## src/rtl/lpc_stage_sequencer_pkg.sv

```systemverilog
// Shared definitions for the LPC stage sequencer and the G.729 top-level muxes:
// state encoding, memory-owner test code and default sizing.
package lpc_stage_sequencer_pkg;

  typedef enum logic [2:0] {
    ST_IDLE   = 3'd0,
    ST_LAUNCH = 3'd1,
    ST_WAIT   = 3'd2,
    ST_FINISH = 3'd3,
    ST_ERROR  = 3'd4
  } seq_state_t;

  localparam logic [2:0] MEM_OWNER_TEST     = 3'd7;
  localparam int         DEF_NUM_STAGES     = 4;
  localparam int         DEF_TIMEOUT_CYCLES = 4095;

endpackage

```

## src/rtl/lpc_stage_sequencer_if.sv

```systemverilog
// Control bundle between the frame controller / LPC stages and the sequencer.
// The sequencer uses the slave modport; the driving side uses master.
interface lpc_stage_sequencer_if
  import lpc_stage_sequencer_pkg::*;
#(
  parameter int NUM_STAGES = DEF_NUM_STAGES
);

  logic                  start;
  logic                  abort;
  logic                  testOwn;
  logic [NUM_STAGES-1:0] stageDone;
  logic [NUM_STAGES-1:0] stageStart;
  logic [2:0]            memOwner;
  logic                  busy;
  logic                  done;
  logic                  err;
  logic [15:0]           frameCount;

  modport master (
    output start, abort, testOwn, stageDone,
    input  stageStart, memOwner, busy, done, err, frameCount
  );

  modport slave (
    input  start, abort, testOwn, stageDone,
    output stageStart, memOwner, busy, done, err, frameCount
  );

endinterface

```

## src/rtl/lpc_stage_timer.sv

```systemverilog
// Busy-stage watchdog: counts enabled cycles and flags expiry on the
// TIMEOUT_CYCLES-th consecutive enabled cycle.
module lpc_stage_timer
  import lpc_stage_sequencer_pkg::*;
#(
  parameter int TIMEOUT_CYCLES = DEF_TIMEOUT_CYCLES
) (
  input  logic clk,
  input  logic reset,
  input  logic clear,
  input  logic enable,
  output logic expired
);

  logic [11:0] r_count;

  always_ff @(posedge clk or negedge reset) begin
    if (!reset) begin
      r_count <= 12'd0;
    end else if (clear) begin
      r_count <= 12'd0;
    end else if (enable) begin
      r_count <= r_count + 12'd1;
    end
  end

  assign expired = enable && (r_count == 12'(TIMEOUT_CYCLES - 1));

endmodule

```

## src/rtl/lpc_stage_sequencer.sv

```systemverilog
// Walks the chained LPC stages (autocorr, lag window, levinson, az-to-lsp) once
// per frame. Optional stage watchdog is built when LPC_SEQ_TIMEOUT_EN is defined.
module lpc_stage_sequencer
  import lpc_stage_sequencer_pkg::*;
#(
  parameter int NUM_STAGES     = DEF_NUM_STAGES,
  parameter int TIMEOUT_CYCLES = DEF_TIMEOUT_CYCLES
) (
  input logic                  clk,
  input logic                  reset,
  lpc_stage_sequencer_if.slave bus
);

  seq_state_t            r_state;
  seq_state_t            w_state_next;
  logic [2:0]            r_idx;
  logic [2:0]            w_idx_next;
  logic                  r_err;
  logic                  w_err_next;
  logic [15:0]           r_frame_count;
  logic [NUM_STAGES-1:0] w_onehot;
  logic                  w_cur_done;
  logic                  w_last;
  logic                  w_expired;

  assign w_onehot   = NUM_STAGES'(1) << r_idx;
  assign w_cur_done = |(bus.stageDone & w_onehot);
  assign w_last     = (r_idx == 3'(NUM_STAGES - 1));

`ifdef LPC_SEQ_TIMEOUT_EN
  lpc_stage_timer #(
    .TIMEOUT_CYCLES (TIMEOUT_CYCLES)
  ) u_timer (
    .clk     (clk),
    .reset   (reset),
    .clear   ((r_state != ST_WAIT) || bus.abort),
    .enable  (r_state == ST_WAIT),
    .expired (w_expired)
  );
`else
  assign w_expired = 1'b0;
`endif

  always_ff @(posedge clk or negedge reset) begin
    if (!reset) begin
      r_state       <= ST_IDLE;
      r_idx         <= 3'd0;
      r_err         <= 1'b0;
      r_frame_count <= 16'd0;
    end else begin
      r_state <= w_state_next;
      r_idx   <= w_idx_next;
      r_err   <= w_err_next;
      if ((r_state == ST_FINISH) && !bus.abort) begin
        r_frame_count <= r_frame_count + 16'd1;
      end
    end
  end

  always_comb begin
    w_state_next = r_state;
    w_idx_next   = r_idx;
    w_err_next   = r_err;
    case (r_state)
      ST_IDLE: begin
        if (bus.start) begin
          w_state_next = ST_LAUNCH;
          w_idx_next   = 3'd0;
          w_err_next   = 1'b0;
        end
      end
      ST_LAUNCH: w_state_next = ST_WAIT;
      ST_WAIT: begin
        // A completing stage beats a simultaneous watchdog expiry.
        if (w_cur_done) begin
          if (w_last) begin
            w_state_next = ST_FINISH;
          end else begin
            w_state_next = ST_LAUNCH;
            w_idx_next   = r_idx + 3'd1;
          end
        end else if (w_expired) begin
          w_state_next = ST_ERROR;
          w_err_next   = 1'b1;
        end
      end
      ST_FINISH: w_state_next = ST_IDLE;
`ifdef LPC_SEQ_TIMEOUT_EN
      ST_ERROR: begin
        if (bus.start) begin
          w_state_next = ST_IDLE;
          w_err_next   = 1'b0;
        end
      end
`endif
      default: w_state_next = ST_IDLE;
    endcase
    // Abort outranks everything, including a start that would clear err.
    if (bus.abort) begin
      w_state_next = ST_IDLE;
      w_idx_next   = 3'd0;
      w_err_next   = r_err;
    end
  end

  always_comb begin
    bus.memOwner = 3'd0;
    case (r_state)
      ST_IDLE:   bus.memOwner = bus.testOwn ? MEM_OWNER_TEST : 3'd0;
      ST_LAUNCH: bus.memOwner = r_idx;
      ST_WAIT:   bus.memOwner = r_idx;
      ST_FINISH: bus.memOwner = r_idx;
      default:   bus.memOwner = 3'd0;
    endcase
  end

  assign bus.stageStart = (r_state == ST_LAUNCH) ? w_onehot : '0;
  assign bus.busy       = (r_state == ST_LAUNCH) || (r_state == ST_WAIT);
  assign bus.done       = (r_state == ST_FINISH) && !bus.abort;
  assign bus.err        = r_err;
  assign bus.frameCount = r_frame_count;

endmodule

```

## src/flat_wrapper.sv

```systemverilog
// flat-port wrapper written by rule: the top's interface ports become plain ports
module lpc_stage_sequencer_flat import lpc_stage_sequencer_pkg::*;
#(
  parameter int NUM_STAGES     = DEF_NUM_STAGES,
  parameter int TIMEOUT_CYCLES = DEF_TIMEOUT_CYCLES
)
  (clk, reset, bus_start, bus_abort, bus_testOwn, bus_stageDone, bus_stageStart, bus_memOwner, bus_busy, bus_done, bus_err, bus_frameCount);
  lpc_stage_sequencer_if #(.NUM_STAGES(NUM_STAGES)) bus_i ();
  input logic clk;
  input logic reset;
  input wire logic [$bits(bus_i.start)-1:0] bus_start;
  input wire logic [$bits(bus_i.abort)-1:0] bus_abort;
  input wire logic [$bits(bus_i.testOwn)-1:0] bus_testOwn;
  input wire logic [$bits(bus_i.stageDone)-1:0] bus_stageDone;
  output wire logic [$bits(bus_i.stageStart)-1:0] bus_stageStart;
  output wire logic [$bits(bus_i.memOwner)-1:0] bus_memOwner;
  output wire logic [$bits(bus_i.busy)-1:0] bus_busy;
  output wire logic [$bits(bus_i.done)-1:0] bus_done;
  output wire logic [$bits(bus_i.err)-1:0] bus_err;
  output wire logic [$bits(bus_i.frameCount)-1:0] bus_frameCount;
  assign bus_i.start = bus_start;
  assign bus_i.abort = bus_abort;
  assign bus_i.testOwn = bus_testOwn;
  assign bus_i.stageDone = bus_stageDone;
  assign bus_stageStart = bus_i.stageStart;
  assign bus_memOwner = bus_i.memOwner;
  assign bus_busy = bus_i.busy;
  assign bus_done = bus_i.done;
  assign bus_err = bus_i.err;
  assign bus_frameCount = bus_i.frameCount;
  lpc_stage_sequencer #(.NUM_STAGES(NUM_STAGES), .TIMEOUT_CYCLES(TIMEOUT_CYCLES)) u_core (.clk(clk), .reset(reset), .bus(bus_i));
endmodule
```

## config.mk

```make
export PLATFORM = asap7
export DESIGN_NAME = lpc_stage_sequencer_flat
export DESIGN_NICKNAME = d
export VERILOG_FILES = /design/src/rtl/lpc_stage_sequencer_pkg.sv /design/src/rtl/lpc_stage_sequencer_if.sv /design/src/rtl/lpc_stage_timer.sv /design/src/rtl/lpc_stage_sequencer.sv /design/src/flat_wrapper.sv
export SDC_FILE = /design/constraint.sdc
export NUM_CORES = 1
export LEC_CHECK = 0
export BUFFER_PORTS_ARGS = -buffer_cell BUFx2_ASAP7_75t_R
export CAP_MARGIN = 10
export CORE_UTILIZATION = 45
export CORNER = TC
export CTS_CLUSTER_SIZE = 28
export DETAILED_ROUTE_END_ITERATION = 10
export PLACE_DENSITY = 0.71
export SYNTH_ARGS = -nofsm -noshare
export SYNTH_HDL_FRONTEND = slang
export SYNTH_SLANG_ARGS = --single-unit
```

## constraint.sdc

```tcl
# times in ps, capacitances in fF
create_clock -name clk -period 950 [get_ports clk]
set_input_delay 190 -clock clk [delete_from_list [all_inputs] [get_ports clk]]
set_output_delay 190 -clock clk [all_outputs]
set_load 2 [all_outputs]
```

==> results_dict.tcl, run 1 <==
set metrics [dict create \
    io_buffers 33 \
    synth.most_common_cell "INVx1" \
    maxSlewHeadroom_pct 71.4 \
    path_cells "BUFx2, OR3x1, INVx1, BUFx2" \
    nFillCells 206 \
    grt_pass1_wl_um 516 \
    clock_sinks 21 \
    track_usage_pct 5.80 \
    min_period_over_period_pct 50.2 \
    h-tree-depth 1 \
    avgViaCountPerCell 5.42 \
    fp.dieW_um 8.19 \
    rsz0062_at_grt "false" \
    drv_slew 0 \
    worstReg2RegStart "u_core.r_state[1]" \
    dieArea_um2 67.1 \
    worst_r2r_path_depth 5 \
    setup.worst_path.class "input pin to output pin" \
    path_clk_slew_ps 33 \
    cts_buffer_depth 2 \
    synth_area_um2 17.2 \
    holdCritStartpoint "u_core.bus.frameCount[13]" \
    synthCells 120 \
    firstDrtPassIters 2 \
    p_per_area_nw_per_um2 2900 \
    grt_pass1_vias 1199 \
    initial_core_util_pct 47.2 \
    dpl.hpwl_um 231 \
    yosys.area_share.xor_xnor_pct 12.3 \
    insertion_delay_ps 47 \
    worst-path-max-fanout 7 \
    cts_made_buffers 3 \
    placementRows 22 \
    crit_arrival_ps 287 \
    yosysTopAreaCell "DFFASRHQNx1" \
    ys_top_cells_by_count "24 x INVx1, 21 x DFFASRHQNx1, 10 x XNOR2x2" \
    yosysUniqueCellTypes 26 \
    drt-m2-wl_um 119 \
    fmax_mhz 2100 \
    finalSetupViolCount 0 \
    synth-compound-area-share_pct 11.8 \
    num_vias 1176 \
    synth-async-reset-ratio_pct 100 \
    dpl-instance-area_um2 21.4 \
    cts-root-buf "BUFx2" \
    wl_m3_um 138 \
    yosys.area.top_type_share_pct 46.2 \
    power.leakage_nw 13.5 \
    hold_class "flip-flop to flip-flop" \
    cp.required_ps 760 \
    maxCapViolations 0 \
    overflow 0 \
    drc 0 \
    cts_hold_buffers 0 \
    hold_depth 2 \
    fin_tns_setup_ps 0 \
    cts_tree "done" \
    postCtsSetupBuffers 0 \
    slowest_stage "OR3x1" \
    ctsResizeCount 0 \
    synth_flop_cell "DFFASRHQNx1" \
    yosys.area_share.simple_pct 20.8 \
    drive_gt1_share_pct 35.3 \
    pin_count 35 \
    tightestPinTransition_ps 91.6 \
    critical_path.startpoint "bus_abort" \
    ys_ff_latch 21 \
    period_needed_ps 477 \
    end_kind "output pin" \
    status "finished clean" \
    avgRoutedWirePerCell_um 1.35 \
    final_area_um2 21.7 \
    core_um2 36.6 \
    gp_congestion 0.532 \
    wl_m4_um 24 \
    antenna-diode-count 0 \
    drt_iter0_drc 12 \
    nNetsFinal 183 \
    hold_violations 0 \
    ir_drop_v 0.000909 \
    synth_comb_area_leader "simple AND/OR/NAND/NOR gates" \
    seq_area_frac_synth_pct 46.2 \
    finalClockSkew_ps 5.00 \
    critPathMaxStageDelay_ps 40 \
    syn2layout_area_growth_pct 25.8 \
    yosysWarnings 1 \
    die_h_um 8.19 \
    cp-start-kind "input pin" \
    netlist_top_cells_area "DFFASRHQNx1 46%, XNOR2x2 9.3%, INVx1 6.1%" \
    crit_top_cell "BUFx2" \
    drtAntennaViolNets 0 \
    synth_area_per_cell_um2 0.144 \
    wl_um 292 \
    grt_max_degree 22 \
    synth_fa_ha_area_share_pct 0 \
]
[layout make-up]
| cell class | count | area (um2) | share of cell area [%] |
|---|---|---|---|
| Clock buffer | 4 | 0.292 | 1.34 |
| Tap cell | 44 | 1.28 | 5.91 |
| Timing Repair Buffer | 33 | 2.41 | 11.1 |
| Multi-Input combinational cell | 69 | 7.74 | 35.7 |
| Sequential cell | 21 | 7.96 | 36.7 |
| Inverter | 24 | 1.05 | 4.84 |
| Tie cell | 22 | 0.962 | 4.44 |
[registers in the layout (all words and copies together) (netlist names)]
signal and flops:
u_core.bus.frameCount 16, u_core.r_idx 3, u_core.r_state 2
[cells by family (layout without fill, tap and decap cells)]
group / Yosys count / after routing
buf+inv: 28 / 61
flops: 21 / 21
xor+xnor: 13 / 13
compound gates: 17 / 17
simple gates: 39 / 39
other cells: 2 / 22
[critical path, delay by kind of cell]
family,cells,cell delay (ps)
AND/OR/NAND/NOR,1,40
buffers and inverters,3,56
[per-stage QoR]
step | util [%] | total power (W) | hold WS [ps] | worst slack [ps] | instances
2_1_floorplan | - | 0.0000455 | 74.3 | 517 | 140
3_3_place_gp | 58.5 | 0.0000518 | 72.1 | 474 | 213
3_5_place_dp | 58.5 | 0.0000522 | 73.8 | 472 | 213
4_1_cts | 59.3 | 0.0000636 | 72.2 | 473 | 217
5_1_grt | 59.3 | 0.0000654 | 76.1 | 469 | 217
6_report | 59.3 | 0.0000630 | 72.8 | 473 | 217
[power breakdown]
| group | internal [W] | switching, W | total [W] |
|---|---|---|---|
| clock | 0.00000431 | 0.00000752 | 0.0000118 |
| combinational | 0.0000107 | 0.00000997 | 0.0000207 |
| sequential | 0.0000257 | 0.00000475 | 0.0000305 |
[path summary, 6_finish.rpt]
| check | to | slack [ps] |
|---|---|---|
| worst max-delay path | bus_done | 473 |
| worst min-delay path | u_core.bus.frameCount[13] | 73 |
| worst max register to register | u_core.bus.frameCount[15] | 602 |
| worst min register to register | u_core.bus.frameCount[13] | 73 |
| max in group asynchronous | u_core.r_idx[1] | 775 |
| min in group asynchronous | u_core.bus.frameCount[13] | 149 |
[per-layer routing]
| layer | up-vias | track usage (%) | part of all wire, % |
|---|---|---|---|
| M4 | 12 | 1.84 | 8.2 |
| M6 | 0 | 0 | 0 |
| M5 | 0 | 2.26 | 3.4 |
| M3 | 51 | 11.4 | 47 |
| M7 | - | 0 | 0 |
| M1 | 467 | - | - |
| M2 | 646 | 13.0 | 41 |
[layout by cell type, fill, tap and decap left out]
master and instances:
OA211x2 1, BUFx2 37, OR5x1 2, AO22x1 1
TIELOx1 1, XOR2x2 1, AND2x2 7, OA21x2 1
NOR2x1 3, OAI21x1 5, AND4x1 4, TIEHIx1 21
AO21x1 6, AO211x2 2, DFFASRHQNx1 21, XNOR2x1 2
AO32x1 1, OR4x1 4, OR3x1 8, INVx1 24
XNOR2x2 10, OR2x2 2, AND3x1 5, NAND2x1 4
Power figures use the tool's default switching activity.
==> run 2: changes to the inputs <==
==> constraint.sdc (replaced) <==
# times in ps, capacitances in fF
create_clock -name clk -period 470 [get_ports clk]
set_input_delay 94 -clock clk [delete_from_list [all_inputs] [get_ports clk]]
set_output_delay 94 -clock clk [all_outputs]
set_load 2 [all_outputs]
==> run 2 against run 1 <==
Effect of this change: combinational power is 100% higher; clock power grew to 2.7 times the previous value; critical path type is now flip-flop to flip-flop; non-clock buffer count stayed put; largest cell class unchanged; largest power group unchanged; count of clock-buffer cells in the layout stayed put.
==> results_dict.tcl, run 2 (synthesized netlist as in run 1, its figures left out) <==
set metrics [dict create \
    status "finished clean" \
    num_vias 1170 \
    finalSetupViolCount 0 \
    syn2layout_area_growth_pct 26.5 \
    dpl.hpwl_um 237 \
    drt-m2-wl_um 115 \
    final_area_um2 21.8 \
    firstDrtPassIters 2 \
    maxCapViolations 0 \
    drv_slew 0 \
    drc 0 \
    period_needed_ps 345 \
    nFillCells 195 \
    path_clk_slew_ps 35 \
    grt_pass1_wl_um 495 \
    final_common_cell "BUFx2" \
    min_period_over_period_pct 73.5 \
    fin_tns_setup_ps 0 \
    crit_arrival_ps 375 \
    fmax_mhz 2900 \
    cts_hold_buffers 0 \
    cts-root-buf "BUFx2" \
    ff_latch_area_um2 7.96 \
    ctsResizeCount 0 \
    placementRows 22 \
    wl_m3_um 140 \
    avgRoutedWirePerCell_um 1.36 \
    worst-path-max-fanout 9 \
    die_h_um 8.19 \
    pin_count 35 \
    initial_core_util_pct 47.2 \
    io_buffers 33 \
    nNetsFinal 183 \
    antenna-diode-count 0 \
    grt_max_degree 22 \
    mostFrequentLayoutCells "36 x BUFx2, 24 x INVx1, 21 x DFFASRHQNx1, 21 x TIEHIx1, 10 x XNOR2x2" \
    gp_congestion 0.536 \
    grt_pass1_vias 1121 \
    largest_register_ffs 16 \
    critPathMaxStageDelay_ps 93 \
    crit_top_cell "OR4x1" \
    hold_violations 0 \
    insertion_delay_ps 47 \
    path_cells "OR5x1, OR4x1, OR3x1, OR4x1, XNOR2x1" \
    instances_no_fill 217 \
    drive_gt1_share_pct 35.3 \
    tightestPinTransition_ps 90.1 \
    ir_drop_v 0.00215 \
    dp_cells 213 \
    cp-start-kind "flip-flop" \
    clock_sinks 21 \
    hold_class "input pin to async pin" \
    rsz0062_at_grt "false" \
    core_um2 36.6 \
    drt_iter0_drc 14 \
    cts_buffer_depth 2 \
    power.leakage_nw 13.7 \
    end_kind "flip-flop" \
    track_usage_pct 5.69 \
    cts_tree "done" \
    cp.required_ps 500 \
    avgViaCountPerCell 5.39 \
    h-tree-depth 1 \
    slowest_stage "DFFASRHQNx1" \
    dpl-instance-area_um2 21.4 \
    finalClockSkew_ps 3.63 \
    multi_input_area_um2 7.74 \
    setup.worst_path.class "flip-flop to flip-flop" \
    cts_made_buffers 3 \
    dieArea_um2 67.1 \
    fp.dieW_um 8.19 \
    p_per_area_nw_per_um2 6190 \
    overflow 0 \
    drtAntennaViolNets 0 \
    wl_m4_um 26 \
    maxSlewHeadroom_pct 71.8 \
    postCtsSetupBuffers 0 \
    wl_um 296 \
]
[run 2: routing by layer]
| layer | share of wire, % | vias to the layer above | global-route usage (%) |
|---|---|---|---|
| M4 | 8.8 | 15 | 2.09 |
| M2 | 39 | 633 | 12.2 |
| M6 | 0 | 0 | 0 |
| M7 | 0 | - | 0 |
| M1 | - | 468 | - |
| M3 | 47 | 54 | 11.1 |
| M5 | 4.7 | 0 | 2.71 |
[run 2: power by group]
part	internal (W)	leakage [nW]	total (W)	switching, W
Clock	0.0000155	0.512	0.0000314	0.0000159
Combinational	0.0000217	9.60	0.0000418	0.0000202
Sequential	0.0000520	3.63	0.0000619	0.00000989
Total	0.0000892	13.7	0.000135	0.0000460
[run 2: final timing paths]
kind | start | endpoint | slack (ps) | depth (start not counted)
hold reg to reg | u_core.bus.frameCount[8] | u_core.bus.frameCount[9] | 72 | 2
max in group asynchronous | reset | u_core.bus.frameCount[1] | 393 | 1
setup reg to reg | u_core.r_state[0] | u_core.bus.frameCount[13] | 125 | 5
min in group clk | u_core.bus.frameCount[8] | u_core.bus.frameCount[9] | 72 | 2
hold / removal | reset | u_core.bus.frameCount[13] | 51 | 1
setup / recovery | u_core.r_state[0] | u_core.bus.frameCount[13] | 125 | 5
[run 2: through the flow]
step	hold slack [ps]	utilization [%]	power [W]	setup slack (ps)
after detailed placement	74.0	58.5	0.000106	99.5
after CTS	50.9	59.7	0.000136	124
after floorplan	72.8	-	0.0000920	137
final	50.9	59.7	0.000135	125
after global routing	52.2	59.7	0.000140	114
after global placement	72.5	58.5	0.000105	105
[run 2: layout make-up]
type / instances / area share, %
sequential: 21 / 36.5
multi-input combinational: 69 / 35.5
timing repair buffer: 33 / 11.0
tap: 44 / 5.88
inverter: 24 / 4.81
tie: 22 / 4.41
clock buffer: 4 / 1.94
[run 2: critical path: cells and delay by family, from the launching register on]
| family | cells | cell delay, ps |
|---|---|---|
| flops | 1 | 93 |
| xor+xnor | 1 | 14 |
| simple gates | 4 | 220 |
==> run 3: changes to the inputs <==
==> constraint.sdc (replaced) <==
# times in ps, capacitances in fF
create_clock -name clk -period 360 [get_ports clk]
set_input_delay 72 -clock clk [delete_from_list [all_inputs] [get_ports clk]]
set_output_delay 72 -clock clk [all_outputs]
set_load 2 [all_outputs]
==> run 3 against run 2 <==
Effect of this change: first-iteration DRC count down 57%; sequential share of layout area shrank 0.073 points; utilization is 0.12 points higher; clock power about the same; critical path depth is the same; combinational power grew 37%; flip-flop and latch count unchanged; critical path type unchanged; critical endpoint unchanged; highest routed layer unchanged.
==> results_dict.tcl, run 3 (synthesized netlist as in run 1, its figures left out) <==
set metrics [dict create \
    fmax_mhz 3170 \
    drv_slew 0 \
    crit_family "simple AND/OR/NAND/NOR gates" \
    mostFrequentLayoutCells "37 x BUFx2, 24 x INVx1, 21 x DFFASRHQNx1, 21 x TIEHIx1, 10 x XNOR2x2" \
    avgViaCountPerCell 5.46 \
    dieArea_um2 67.1 \
    wl_m4_um 31 \
    overflow 0 \
    io_buffers 33 \
    status "finished clean" \
    hold-worst-slack_ps 29.7 \
    period_needed_ps 316 \
    clkPwrFrac_pct 18.7 \
    slowest_stage "DFFASRHQNx1" \
    crit_top_cell "OR4x1" \
    cts_tree "done" \
    antenna-diode-count 0 \
    track_usage_pct 5.88 \
    finalSetupViolCount 0 \
    grt_pass1_wl_um 511 \
    drc 0 \
    setup.worst_path.class "flip-flop to flip-flop" \
    cp.required_ps 389 \
    insertion_delay_ps 46 \
    utilization_pct 59.8 \
    syn2layout_area_growth_pct 26.8 \
    drive_gt1_share_pct 36.0 \
    hold_class "input pin to async pin" \
    postCtsSetupBuffers 0 \
    pin_count 35 \
    p_sw_share_pct 35.5 \
    finalPower_w 0.000168 \
    die_h_um 8.19 \
    cts_made_buffers 3 \
    path_clk_slew_ps 34 \
    core_um2 36.6 \
    ir_drop_v 0.00248 \
    drtAntennaViolNets 0 \
    drt-m2-wl_um 108 \
    dpl.hpwl_um 240 \
    h-tree-depth 1 \
    cts_hold_buffers 0 \
    cts-root-buf "BUFx2" \
    rsz0062_at_grt "false" \
    hold_violations 0 \
    finalClockSkew_ps 4.17 \
    switching_power_w 0.0000596 \
    end_kind "flip-flop" \
    combPwrFrac_pct 34.1 \
    critPathBufInv 0 \
    wl_um 299 \
    nNetsFinal 185 \
    initial_core_util_pct 47.2 \
    wl_m3_um 147 \
    largest_register_ffs 16 \
    maxCapViolations 0 \
    gp_congestion 0.531 \
    fp.dieW_um 8.19 \
    final_common_cell "BUFx2" \
    clock_sinks 21 \
    placementRows 22 \
    seq_power_share_pct 47.2 \
    maxSlewHeadroom_pct 70.2 \
    cts_buffer_depth 2 \
    fin_tns_setup_ps 0 \
    grt_max_degree 22 \
    firstDrtPassIters 3 \
    min_period_over_period_pct 87.7 \
    num_vias 1195 \
    grt_pass1_vias 1187 \
    path_cells "OR5x1, OR4x1, OR3x1, OR4x1, XNOR2x1" \
    power.leakage_nw 13.8 \
    worst-path-max-fanout 7 \
    ctsResizeCount 0 \
    crit_arrival_ps 345 \
    p_per_area_nw_per_um2 7680 \
    drt_iter0_drc 6 \
    critPathMaxStageDelay_ps 74 \
    cp-start-kind "flip-flop" \
    avgRoutedWirePerCell_um 1.37 \
    intPower_w 0.000108 \
    tightestPinTransition_ps 95.5 \
]
## run 3: per-layer routing
layer	GRT usage [%]	vias to the layer above	share of wire, %
M7	0	-	0
M6	0	0	0
M5	2.58	0	4.0
M4	2.21	12	10
M3	12.1	61	49
M2	12.0	650	36
M1	-	472	-
## run 3: worst register-to-register path: cells and delay by family, from the launching register on
kind / cells / stage delay [ps]
xor+xnor: 1 / 14
simple gates: 4 / 210
flops: 1 / 74
## run 3: path summary, 6_finish.rpt
| check | from | depth (start not counted) | endpoint | slack (ps) |
|---|---|---|---|---|
| min reg2reg | u_core.bus.frameCount[13] | 2 | u_core.bus.frameCount[13] | 72 |
| max in group asynchronous | reset | 1 | u_core.bus.frameCount[2] | 303 |
| max | u_core.bus.frameCount[1] | 5 | u_core.bus.frameCount[13] | 44 |
| min in group clk | bus_abort | 3 | u_core.r_state[0] | 57 |
| min | reset | 1 | u_core.bus.frameCount[13] | 30 |
| max reg2reg | u_core.bus.frameCount[1] | 5 | u_core.bus.frameCount[13] | 44 |
## run 3: final cells by class
cell class / count / area, um2
fillers: 202 / 14.7
flip-flops and latches: 21 / 7.96
multi-input cells: 69 / 7.74
repair buffers: 35 / 2.58
well taps: 44 / 1.28
inverters: 24 / 1.05
tie cells: 22 / 0.962
clock buffers: 4 / 0.292
## run 3: metrics by stage
| step | cells | setup slack, ps | instance area [um2] |
|---|---|---|---|
| final | 219 | 44.1 | 21.9 |
| after global routing | 219 | 36.5 | 21.9 |
| after CTS | 219 | 43.8 | 21.9 |
| after detailed placement | 215 | 13.9 | 21.6 |
| after global placement | 215 | 17.5 | 21.6 |
| after floorplan | 140 | 39.1 | 18.1 |
## run 3: power by group through the flow
stage                     Clock (W)  Sequential [W]  Combinational [W]
final                     0.0000313       0.0000794          0.0000573
after global routing      0.0000339       0.0000803          0.0000605
after CTS                 0.0000322       0.0000794          0.0000579
after detailed placement          0       0.0000813          0.0000578
after global placement            0       0.0000810          0.0000570
after floorplan                   0       0.0000791          0.0000410
